File: src/rtl/ad7886_rx.sv
// AD7886 serial capture: one chip-select / SCLK frame per divided sample clock edge.
// Optional TWOS_COMP_EN: invert result MSB at capture (offset-binary -> two's complement).
module ad7886_rx #(
  parameter int SCLK_DIV   = 4,
  parameter int FRAME_BITS = 16,
  parameter int DATA_W     = 12
) (
  input  logic              clk,
  input  logic              rst,
  input  logic              sample_clk,
  input  logic              adc_sdata,
  output logic              adc_cs_n,
  output logic              adc_sclk,
  output logic [DATA_W-1:0] data,
  output logic              data_valid,
  output logic              overrun
);

  localparam int HC_W = (SCLK_DIV > 1) ? $clog2(SCLK_DIV) : 1;
  localparam int BC_W = $clog2(FRAME_BITS + 1);
  localparam logic [HC_W-1:0] HC_LAST = HC_W'(SCLK_DIV - 1);
  localparam logic [BC_W-1:0] BC_LAST = BC_W'(FRAME_BITS);

  typedef enum logic [1:0] {
    IDLE  = 2'd0,
    SETUP = 2'd1,
    SHIFT = 2'd2,
    DONE  = 2'd3
  } state_t;

  state_t            state_reg, state_next;
  logic [2:0]        sync_reg;
  logic              start;
  logic [HC_W-1:0]   hc_reg, hc_next;
  logic [BC_W-1:0]   bc_reg, bc_next;
  // Only the trailing DATA_W bits of a frame form the result; the leading
  // frame bits are shifted out of the top and never needed.
  logic [DATA_W-1:0] shift_reg, shift_next;
  logic              cs_n_reg, cs_n_next;
  logic              sclk_reg, sclk_next;
  logic [DATA_W-1:0] data_reg, data_next;
  logic              valid_reg, valid_next;
  logic              overrun_reg, overrun_next;
  logic [DATA_W-1:0] capture;

  // Two synchroniser flops plus one history flop for rising-edge detection.
  always_ff @(posedge clk or negedge rst) begin
    if (!rst) begin
      sync_reg <= 3'b000;
    end else begin
      sync_reg <= {sync_reg[1:0], sample_clk};
    end
  end

  assign start = sync_reg[1] & ~sync_reg[2];

`ifdef TWOS_COMP_EN
  assign capture = {~shift_reg[DATA_W-1], shift_reg[DATA_W-2:0]};
`else
  assign capture = shift_reg;
`endif

  always_ff @(posedge clk or negedge rst) begin
    if (!rst) begin
      state_reg   <= IDLE;
      hc_reg      <= '0;
      bc_reg      <= '0;
      shift_reg   <= '0;
      cs_n_reg    <= 1'b1;
      sclk_reg    <= 1'b1;
      data_reg    <= '0;
      valid_reg   <= 1'b0;
      overrun_reg <= 1'b0;
    end else begin
      state_reg   <= state_next;
      hc_reg      <= hc_next;
      bc_reg      <= bc_next;
      shift_reg   <= shift_next;
      cs_n_reg    <= cs_n_next;
      sclk_reg    <= sclk_next;
      data_reg    <= data_next;
      valid_reg   <= valid_next;
      overrun_reg <= overrun_next;
    end
  end

  always_comb begin
    state_next   = state_reg;
    hc_next      = hc_reg;
    bc_next      = bc_reg;
    shift_next   = shift_reg;
    cs_n_next    = cs_n_reg;
    sclk_next    = sclk_reg;
    data_next    = data_reg;
    valid_next   = 1'b0;
    overrun_next = start && (state_reg != IDLE);

    case (state_reg)
      IDLE: begin
        cs_n_next = 1'b1;
        sclk_next = 1'b1;
        if (start) begin
          state_next = SETUP;
          cs_n_next  = 1'b0;
          hc_next    = '0;
          bc_next    = '0;
          shift_next = '0;
        end
      end

      SETUP: begin
        if (hc_reg == HC_LAST) begin
          hc_next    = '0;
          sclk_next  = 1'b0;
          state_next = SHIFT;
        end else begin
          hc_next = hc_reg + 1'b1;
        end
      end

      SHIFT: begin
        // sclk_reg doubles as the half-period phase: low phase ends with a
        // rising edge and a data capture, high phase ends the bit.
        if (hc_reg != HC_LAST) begin
          hc_next = hc_reg + 1'b1;
        end else begin
          hc_next = '0;
          if (!sclk_reg) begin
            sclk_next  = 1'b1;
            shift_next = {shift_reg[DATA_W-2:0], adc_sdata};
            bc_next    = bc_reg + 1'b1;
          end else if (bc_reg == BC_LAST) begin
            state_next = DONE;
            cs_n_next  = 1'b1;
            data_next  = capture;
            valid_next = 1'b1;
          end else begin
            sclk_next = 1'b0;
          end
        end
      end

      DONE: begin
        cs_n_next  = 1'b1;
        sclk_next  = 1'b1;
        state_next = IDLE;
      end

      default: begin
        state_next = IDLE;
        cs_n_next  = 1'b1;
        sclk_next  = 1'b1;
      end
    endcase
  end

  assign adc_cs_n   = cs_n_reg;
  assign adc_sclk   = sclk_reg;
  assign data       = data_reg;
  assign data_valid = valid_reg;
  assign overrun    = overrun_reg;

endmodule

File: config.mk
export PLATFORM = ihp-sg13g2
export DESIGN_NAME = ad7886_rx
export DESIGN_NICKNAME = d
export VERILOG_FILES = /design/src/rtl/ad7886_rx.sv
export SDC_FILE = /design/constraint.sdc
export NUM_CORES = 1
export LEC_CHECK = 0
export ABC_AREA = 1
export BUFFER_PORTS_ARGS = -buffer_cell sg13g2_buf_2
export CELL_PAD_IN_SITES_DETAIL_PLACEMENT = 1
export CELL_PAD_IN_SITES_GLOBAL_PLACEMENT = 1
export CORE_UTILIZATION = 41
export CTS_CLUSTER_DIAMETER = 150
export DETAILED_ROUTE_END_ITERATION = 12
export PLACE_DENSITY_LB_ADDON = 0.1
export SLEW_MARGIN = 10
export SYNTH_ARGS = -nofsm -noshare
export SYNTH_HDL_FRONTEND = slang
export SYNTH_SLANG_ARGS = --single-unit
File: constraint.sdc
create_clock -name clk -period 1 [get_ports clk]
set_input_delay 0.15 -clock clk [delete_from_list [all_inputs] [get_ports clk]]
set_output_delay 0.15 -clock clk [all_outputs]
set_load 0.01 [all_outputs]
==> reports/qor.txt, run 1 <==
================================================================================
Number of diodes                                                               0
Die outline height                                                        123 um
Seq cells post-synth                                                          40
Yosys top cell by area                                              sg13g2_dfrbpq_1
Synthesis warning total                                                        1
Commonest non-fill, non-tap cell in the layout                      sg13g2_nand2_1
Transition time at the pin with the least slew margin                     252 ps
Via-to-Cell Ratio                                                           5.67
Post-synthesis instance area                                            3170 um2
Metal3 Use GR                                                             0.0930
Slew HR                                                                    0.900
Post-detailed-route DRC marker count                                           0
Synth area leaders                                                  sg13g2_dfrbpq_1 62%, sg13g2_nand2_1 11%, sg13g2_o21ai_1 8.3%
Post-synthesis sequential area ratio                                       0.619
Mapped Avg Cell Area                                                    17.1 um2
Number of DRC markers after the initial detailed-route iteration              61
Maximum clock insertion buffer count                                           2
Core outline area                                                       7260 um2
Most common cell type on the critical path                          sg13g2_nand2_1
Length of the first detailed-routing pass in iterations                        4
Maximum ir drop on the vdd rail                                          6.56 mV
Delay of the slowest critical-path stage                                  240 ps
Upper clock frequency limit                                             1.06 GHz
Die Footprint                                                          15100 um2
Top library cells by usage in the layout, fill and taps aside       47 x sg13g2_nand2_1, 35 x sg13g2_dfrbpq_1, 29 x sg13g2_o21ai_1
Crit path max fanout                                                           6
Master of the slowest instance on the critical path                 sg13g2_dfrbpq_2
PD cells                                                             1110 nW/um2
Number of I/O port buffers                                                    19
Post-route non-filler standard cell count                                    242
CTS Root Cell                                                       sg13g2_buf_4
Number of global-route vias before repair                                   1565
Number of cells on the worst reg-to-reg path                                   8
Worst EP arrival                                                         1040 ps
Maximum number of pins on one net before global-route repair                   9
Final #Nets                                                                  248
Cell count along the critical path                                             8
Max-slew violations                                                            0
Fraction of post-synthesis cell area in the top cell type by area          0.619
Number of placed instances, taps included                                    228
Grt peak-use layer                                                        Metal2
RD Place Congestion                                                        0.469
Final setup viols                                                              0
Placement Cell Area                                                     3510 um2
Clock insertion delay at the later pin of the skew report                 220 ps
Unrepaired setup endpoints after global routing                              yes
Metal4 track demand over resource                                              0
Gate family responsible for the most delay along the worst path     simple AND/OR/NAND/NOR gates
Number of max-capacitance violations reported                                  0
Worst reg2reg path startpoint                                       state_reg[1]
Category of the critical setup timing path                               reg2reg
Die Wd                                                                    123 um
Leakage component of the power                                            216 nW
Final min period                                                          947 ps
Drt wl/cell                                                              22.9 um
Required @ worst endpoint                                                1090 ps
Layout Skew                                                              2.88 ps
TritonCTS clock tree                                                       built
Layout overhead on the synthesized area                                    18.0%
Total global-route track usage                                            0.0562
Worst hold path stage count                                                    3
Vias                                                                        1371
Max-fanout violation count                                                     0
Worst Hold Class                                                          in2reg
Antenna violations before repair                                               0
Well-tap cell count                                                            0
Total congestion overflow                                                      0
Count of unique library cells instantiated by Yosys                           23
Final antenna-violating net count                                              0
R2R setup slack                                                            50 ps
Final standard cell area without fillers                                3740 um2
Clk pin slew, worst setup/hold paths                                       40 ps
Crit path from                                                      state_reg[1]
Reg2reg end                                                            bc_reg[2]
HPWL after DPL                                                           4310 um
Cts bufs inserted                                                              9
First-pass GRT wire length                                               9490 um
Placement row count                                                           22
Effective utilization at floorplan                                         0.436
Post-Route WL                                                            5540 um
Metal2 track utilization from global routing                               0.137
Endpoint of the worst setup timing path                                bc_reg[2]
I/O pin count                                                                 20
Final Cycle Share                                                          0.947
Synthesized instance count                                                   185
Worst Setup End Kind                                                   flip-flop
Clock H-tree levels                                                            3
Number of nets produced by synthesis                                         189
Number of sinks driven by the clock tree                                      40
Worst-path cell chain                                               inv_8, nor2_2, nand2_1, buf_1, nand3_1, buf_4, nand2_1, o21ai_1
Final hold vios                                                                0
Result of the run                                                   finished, final reports clean
Setup crit start kind                                                  flip-flop
Worst path bufs/invs                                                           3
Layout fillers                                                               499
Share of layout cells above drive strength 1                               0.223
================================================================================
==> worst min path at each step <==
| stage | startpoint | end | slack, ps |
|---|---|---|---|
| 4_1_cts | adc_sdata | capture[0] | 90 |
| 2_1_floorplan | sample_clk | sync_reg[0] | 180 |
| 3_5_place_dp | sync_reg[0] | sync_reg[1] | 190 |
| 6_report | adc_sdata | capture[0] | 100 |
| 5_1_grt | adc_sdata | capture[0] | 80 |
| 3_3_place_gp | sync_reg[0] | sync_reg[1] | 180 |
==> per-layer routing <==
metal   part of all wire  wire length [um]
Metal5                 0                 0
Metal4            0.0094                52
Metal3              0.45              2480
Metal2              0.54              3010
==> where the power goes <==
part	total, mW	internal (mW)	switching (mW)
sequential	2.49	2.40	0.0929
combinational	0.991	0.401	0.590
clock	0.659	0.329	0.330
==> worst min-delay path: cells and delay by family <==
kind	cells	cell delay, ps
compound gates	1	40
buf+inv	1	60
simple gates	1	40
==> synth_stat cells <==
master / number
sg13g2_nand2_1: 49
sg13g2_dfrbpq_1: 40
sg13g2_o21ai_1: 29
sg13g2_inv_1: 26
sg13g2_a21oi_1: 8
sg13g2_nand3_1: 7
sg13g2_nor2_1: 5
sg13g2_nor2b_1: 3
sg13g2_buf_4: 2
sg13g2_buf_8: 2
sg13g2_nand2b_1: 2
sg13g2_buf_2: 1
sg13g2_inv_2: 1
sg13g2_inv_8: 1
sg13g2_nand2_2: 1
sg13g2_nand3b_1: 1
sg13g2_nand4_1: 1
sg13g2_nor2_2: 1
sg13g2_nor2b_2: 1
sg13g2_nor3_1: 1
sg13g2_nor3_2: 1
sg13g2_nor4_2: 1
sg13g2_xnor2_1: 1
==> final cells by class <==
class | count | area [um2] | area share
clock buffer | 9 | 131 | 0.0350
sequential | 40 | 1970 | 0.527
multi-input combinational | 112 | 976 | 0.261
timing repair buffer | 53 | 495 | 0.133
inverter | 28 | 167 | 0.0447
==> through the flow <==
step	hold WS, ps	worst slack (ps)	utilization	setup TNS (ps)	power [mW]
2_1_floorplan	182	44.5	-	0	3.12
3_3_place_gp	184	10.4	0.483	0	3.36
3_5_place_dp	187	-32.3	0.483	-126	3.41
4_1_cts	85.0	1.92	0.505	0	4.09
5_1_grt	79.0	-36.8	0.514	-255	4.40
6_report	97.7	53.3	0.514	0	4.14
==> timing repair <==
item                       CTS  global route
pin swaps                    1             2
setup endpoints to repair   17            30
hold endpoints to repair     1             0
hold buffers                 1             0
setup buffers                0             4
resized for setup            5            10
==> cell families (layout without fill, tap and decap cells) <==
kind of cell           count (synthesis)  in the layout  share of synthesized area
AO/OA/AOI/OAI                         37             37                      0.106
XOR/XNOR                               1              1                    0.00458
buffers and inverters                 33             90                     0.0796
flip-flops                            40             40                      0.619
AND/OR/NAND/NOR                       74             74                      0.191
Note: power is estimated with default switching activity, not from simulation.
==> run 2, diff against run 1 <==
CORE_MARGIN = 20   (was not set)
==> run 2 against run 1 <==
  * Wire length increased by 0.78%
  * Non-clock buffer count increased by 6
  * Power increased by 1.2%
  * Combinational power increased by 6%
  * First-iteration DRC count decreased by 26%
  * Via count increased by 2.8%
  * Worst hold slack got worse by 1.5 ps
  * Die area increased by 8.3%
  * Critical endpoint is now data[0]
  * Largest power group unchanged
==> reports/qor.txt, run 2 (same netlist as run 1, synthesis figures left out) <==
===============================================================================
Number of sinks driven by the clock tree                                     40
Hold WS                                                                 96.2 ps
Post-detailed-route DRC marker count                                          0
Number of DRC markers after the initial detailed-route iteration             45
Final setup viols                                                             0
Required @ worst endpoint                                               1090 ps
Final total negative setup slack                                           0 ps
Share of layout cells above drive strength 1                              0.230
Final #Nets                                                                 254
Number of I/O port buffers                                                   19
Drt wl/cell                                                             22.5 um
Leakage component of the power                                           212 nW
Source of the worst hold timing path                                  adc_sdata
Total congestion overflow                                                     0
I/O pin count                                                                20
Clock insertion delay at the later pin of the skew report                230 ps
Effective utilization at floorplan                                        0.436
Master of the slowest instance on the critical path                sg13g2_dfrbpq_2
Well-tap cell count                                                           0
Power Total                                                             4.19 mW
First-pass GRT wire length                                              9010 um
Worst Setup End Kind                                                  flip-flop
PD cells                                                            1100 nW/um2
RD Place Congestion                                                       0.476
Gate family responsible for the most delay along the worst path    buffers and inverters
Layout Skew                                                             4.50 ps
Worst path bufs/invs                                                          4
Vias                                                                       1410
Commonest non-fill, non-tap cell in the layout                     sg13g2_nand2_1
Result of the run                                                  finished, final reports clean
TritonCTS clock tree                                                      built
Max-fanout violation count                                                    0
Setup crit start kind                                                 flip-flop
Worst-path cell chain                                              inv_1, nand2b_1, nand2b_1, inv_1, nand2_2, buf_1, buf_2, o21ai_1
Number of cells on the worst reg-to-reg path                                  8
Die outline height                                                       128 um
Post-Route WL                                                           5580 um
Slew HR                                                                   0.917
Clock H-tree levels                                                           3
Maximum clock insertion buffer count                                          2
Total global-route track usage                                           0.0500
Final Cycle Share                                                         0.973
Core outline area                                                      7260 um2
Antenna violations before repair                                              0
Worst EP arrival                                                        1060 ps
Hold endpoint                                                        capture[0]
Transition time at the pin with the least slew margin                    208 ps
Length of the first detailed-routing pass in iterations                       4
Max-slew violations                                                           0
Cts bufs inserted                                                             9
Delay of the slowest critical-path stage                                 200 ps
Final hold vios                                                               0
Post-route non-filler standard cell count                                   248
Maximum number of pins on one net before global-route repair                  9
Die Wd                                                                   128 um
Die Footprint                                                         16400 um2
Number of placed instances, taps included                                   230
Number of max-capacitance violations reported                                 0
Top library cells by usage in the layout, fill and taps aside      48 x sg13g2_nand2_1, 37 x sg13g2_dfrbpq_1, 29 x sg13g2_o21ai_1
R2R setup slack                                                           30 ps
Final min period                                                         973 ps
Worst reg2reg path startpoint                                         bc_reg[1]
Worst hold path stage count                                                   3
Upper clock frequency limit                                            1.03 GHz
HPWL after DPL                                                          4240 um
Clk pin slew, worst setup/hold paths                                      40 ps
Final antenna-violating net count                                             0
Number of diodes                                                              0
Via-to-Cell Ratio                                                          5.69
CTS Root Cell                                                      sg13g2_buf_4
Worst Hold Class                                                         in2reg
Unrepaired setup endpoints after global routing                             yes
Reg2reg end                                                             data[0]
Placement row count                                                          22
Crit path max fanout                                                          4
Category of the critical setup timing path                              reg2reg
Number of global-route vias before repair                                  1522
Maximum ir drop on the vdd rail                                         7.67 mV
Layout overhead on the synthesized area                                   20.5%
===============================================================================
-- run 2: worst register-to-register path: stages (launching register included) --
cell and delay, ps:
sg13g2_dfrbpq_2 200, sg13g2_inv_1 50, sg13g2_nand2b_1 80, sg13g2_nand2b_1 110, sg13g2_inv_1 50, sg13g2_nand2_2 70, sg13g2_buf_1 80, sg13g2_buf_2 90
sg13g2_o21ai_1 100
-- run 2: timing repair --
item / CTS / global route
setup buffers: 1 / 8
gates resized for setup: 4 / 15
pin swaps: 0 / 1
hold buffers: 0 / 1
hold endpoints to repair: 0 / 1
setup endpoints to repair: 18 / 21
-- run 2: worst max path at each step --
stage	from	endpoint	slack (ps)	cells after the start
2_1_floorplan	state_reg[1]	bc_reg[1]	40	7
3_3_place_gp	state_reg[1]	state_reg[1]	50	6
3_5_place_dp	state_reg[1]	state_reg[1]	-30	6
4_1_cts	state_reg[1]	state_reg[1]	10	6
5_1_grt	bc_reg[1]	data[0]	-50	8
6_report	bc_reg[1]	data[0]	30	8
-- run 2: stage by stage --
stage | utilization | instance area [um2] | setup slack [ps]
3_5_place_dp | 0.484 | 3510 | -28.8
4_1_cts | 0.504 | 3660 | 12.8
5_1_grt | 0.525 | 3820 | -47.1
6_report | 0.525 | 3820 | 26.7
3_3_place_gp | 0.484 | 3510 | 46.5
2_1_floorplan | - | 3170 | 44.5
-- run 2: area by class of cell --
type                            instances  area (um2)
Multi-Input combinational cell        112         980
Fill cell                             492        3450
Inverter                               28         167
Sequential cell                        40        1970
Timing Repair Buffer                   59         575
Clock buffer                            9         131
-- run 2: report_power, final --
part           switching (mW)  internal (mW)
registers              0.0820           2.39
logic                   0.602          0.446
clock network           0.343          0.329
total                    1.03           3.16
-- run 2: per-layer routing --
metal | up-vias | track usage | wire length [um]
Metal4 | 0 | 0.000584 | 60
Metal5 | - | 0 | 0
Metal1 | 744 | - | -
Metal2 | 656 | 0.127 | 3040
Metal3 | 10 | 0.0784 | 2480
==> run 3, diff against run 2 <==
ABC_AREA = not set   (was 1)
CORE_UTILIZATION = 43   (was 41)
==> run 3 against run 2 <==
  * The flow now finishes with violations (setup timing)
  * Sequential cell count unchanged
  * Design area increased by 0.43%
  * Synthesized cell count decreased by 20%
  * Largest power group unchanged
  * Highest routed layer unchanged
==> reports/qor.txt, run 3 <==
================================================================================
RD Place Congestion                                                        0.488
Well-tap cell count                                                            0
I/O pin count                                                                 20
Post-detailed-route DRC marker count                                           0
Synthesized instance count                                                   148
Maximum clock insertion buffer count                                           2
Core outline area                                                       7190 um2
Max-slew violations                                                            0
Synth area leaders                                                  sg13g2_dfrbpq_1 60%, sg13g2_mux2_1 16%, sg13g2_and2_1 4.5%
Final standard cell area without fillers                                3830 um2
Top library cells by usage in the layout, fill and taps aside       36 x sg13g2_dfrbpq_1, 33 x sg13g2_buf_1, 29 x sg13g2_mux2_1
Number of sinks driven by the clock tree                                      40
CTS Root Cell                                                       sg13g2_buf_4
Number of I/O port buffers                                                    19
Placement Cell Area                                                     3590 um2
Layout fillers                                                               466
Upper clock frequency limit                                            0.981 GHz
Final core utilization                                                     0.534
R2R setup slack                                                           -20 ps
Metal4 track demand over resource                                              0
Final antenna-violating net count                                              0
Yosys top cell by area                                              sg13g2_dfrbpq_1
Metal2 track utilization from global routing                               0.123
Layout overhead on the synthesized area                                    18.2%
Unrepaired setup endpoints after global routing                              yes
Slew HR                                                                    0.907
Number of max-capacitance violations reported                                  0
Maximum ir drop on the vdd rail                                          7.45 mV
Antenna violations before repair                                               0
Worst EP arrival                                                         1130 ps
Length of the first detailed-routing pass in iterations                        4
Drt wl/cell                                                              25.7 um
Grt peak-use layer                                                        Metal2
Commonest non-fill, non-tap cell in the layout                      sg13g2_dfrbpq_1
Most frequently used cell type in the post-synthesis netlist        sg13g2_dfrbpq_1
Effective utilization at floorplan                                         0.452
Area used by sequential logic in the layout                             1970 um2
Category of the critical setup timing path                               reg2reg
Post-synthesis instance area                                            3240 um2
Via-to-Cell Ratio                                                           5.93
Transition time at the pin with the least slew margin                     233 ps
Clock share of power                                                       0.183
Number of diodes                                                               0
TritonCTS clock tree                                                       built
Final setup viols                                                             12
Clock insertion delay at the later pin of the skew report                 220 ps
Violated checks                                                     setup timing
Master of the slowest instance on the critical path                 sg13g2_dfrbpq_2
Setup crit start kind                                                  flip-flop
Mapped Avg Cell Area                                                    21.9 um2
Metal3 Use GR                                                             0.0799
Total congestion overflow                                                      0
Clock H-tree levels                                                            3
Maximum number of pins on one net before global-route repair                   9
Final #Nets                                                                  211
Max-fanout violation count                                                     0
Final min period                                                         1020 ps
First-pass GRT wire length                                               8630 um
Multi-input gate area in the final layout                               1170 um2
Count of unique library cells instantiated by Yosys                           28
Leakage component of the power                                            210 nW
Ys flop type                                                        sg13g2_dfrbpq_1
Cts bufs inserted                                                              9
Fraction of power spent switching nets                                     0.221
Die outline height                                                        127 um
Top cell types by occurrence after synthesis                        40 x sg13g2_dfrbpq_1, 29 x sg13g2_mux2_1, 16 x sg13g2_and2_1, 9 x sg13g2_nor2_1, 7 x sg13g2_inv_1
Post-Route WL                                                            5410 um
Number of nets produced by synthesis                                         152
Result of the run                                                   finished, violations left
Die Footprint                                                          16100 um2
Die Wd                                                                    127 um
Power share of the combinational group                                     0.212
Slack of the critical path                                              -19.7 ps
Switch Pwr                                                              0.906 mW
Internal power summed over all cells                                     3.20 mW
Placement row count                                                           22
HPWL after DPL                                                           4090 um
Worst Setup End Kind                                                   flip-flop
Crit path max fanout                                                           7
Required @ worst endpoint                                                1110 ps
Post-synthesis sequential area ratio                                       0.604
Worst-path cell chain                                               nor4_2, nand3b_1, or3_1, buf_4, mux2_1
Share of layout cells above drive strength 1                               0.204
PD cells                                                             1070 nW/um2
Total global-route track usage                                            0.0494
Power Total                                                              4.11 mW
Synthesis warning total                                                        1
Layout Skew                                                              2.34 ps
Delay of the slowest critical-path stage                                  200 ps
Register share of total power                                              0.605
Final Cycle Share                                                           1.02
Final total negative setup slack                                         -141 ps
Number of DRC markers after the initial detailed-route iteration              26
Fraction of post-synthesis cell area in the top cell type by area          0.604
Number of global-route vias before repair                                   1374
Seq cells post-synth                                                          40
Clk pin slew, worst setup/hold paths                                       40 ps
Placement-stage worst setup slack                                      -0.520 ps
Vias                                                                        1251
Worst Hold Class                                                          in2reg
Final hold vios                                                                0
================================================================================
[run 3: critical path, delay by kind of cell (launching register included)]
kind / cells / cell delay (ps)
buffers and inverters: 1 / 110
flip-flops: 1 / 200
multiplexers: 1 / 140
AND/OR/NAND/NOR: 3 / 450
[run 3: metal layers]
metal,wire [um],vias to the layer above
Metal1,-,663
Metal3,2450,6
Metal5,0,-
Metal4,42,0
Metal2,2920,582
[run 3: area by class of cell]
cell class	instances	share of cell area
clock buffer	15	0.0454
multi-input combinational	95	0.304
sequential	40	0.513
inverter	7	0.00994
timing repair buffer	54	0.127
[run 3: power groups by stage]
stage                     Clock, mW  Sequential [mW]  Combinational, mW
after global routing          0.840             2.50              0.975
after global placement            0             2.50              0.814
after CTS                     0.772             2.48              0.861
after floorplan                   0             2.51              0.490
after detailed placement          0             2.51              0.842
final                         0.751             2.49              0.870
[run 3: timing repair]
item                                   CTS  global route
gates resized for setup                  2             3
setup endpoints to repair               17            26
setup buffers                            1             2
endpoints found under the hold margin    0             1
pin swaps                                1             4
hold buffers                             0             1
[run 3: cells by family after synthesis]
| family | count (synthesis) | share of synthesized area |
|---|---|---|
| DFF | 40 | 0.604 |
| and+or+nand+nor | 52 | 0.150 |
| muxes | 29 | 0.162 |
| AOI/OAI and AO/OA | 14 | 0.0436 |
| buffers and inverters | 13 | 0.0397 |
[run 3: per-stage QoR]
step	std cells	hold WS, ps
final	211	186
after global placement	192	191
after detailed placement	192	185
after floorplan	148	182
after global routing	211	164
after CTS	208	10.4
[run 3: worst paths after layout]
| kind | startpoint | depth (start not counted) | endpoint |
|---|---|---|---|
| max | adc_sclk | 5 | data[10] |
| min | adc_sdata | 3 | capture[0] |
| max reg2reg | adc_sclk | 5 | data[10] |
| min reg2reg | sync_reg[0] | 0 | sync_reg[1] |
| max in group asynchronous | rst | 2 | hc_reg[0] |
| min in group asynchronous | rst | 2 | capture[5] |
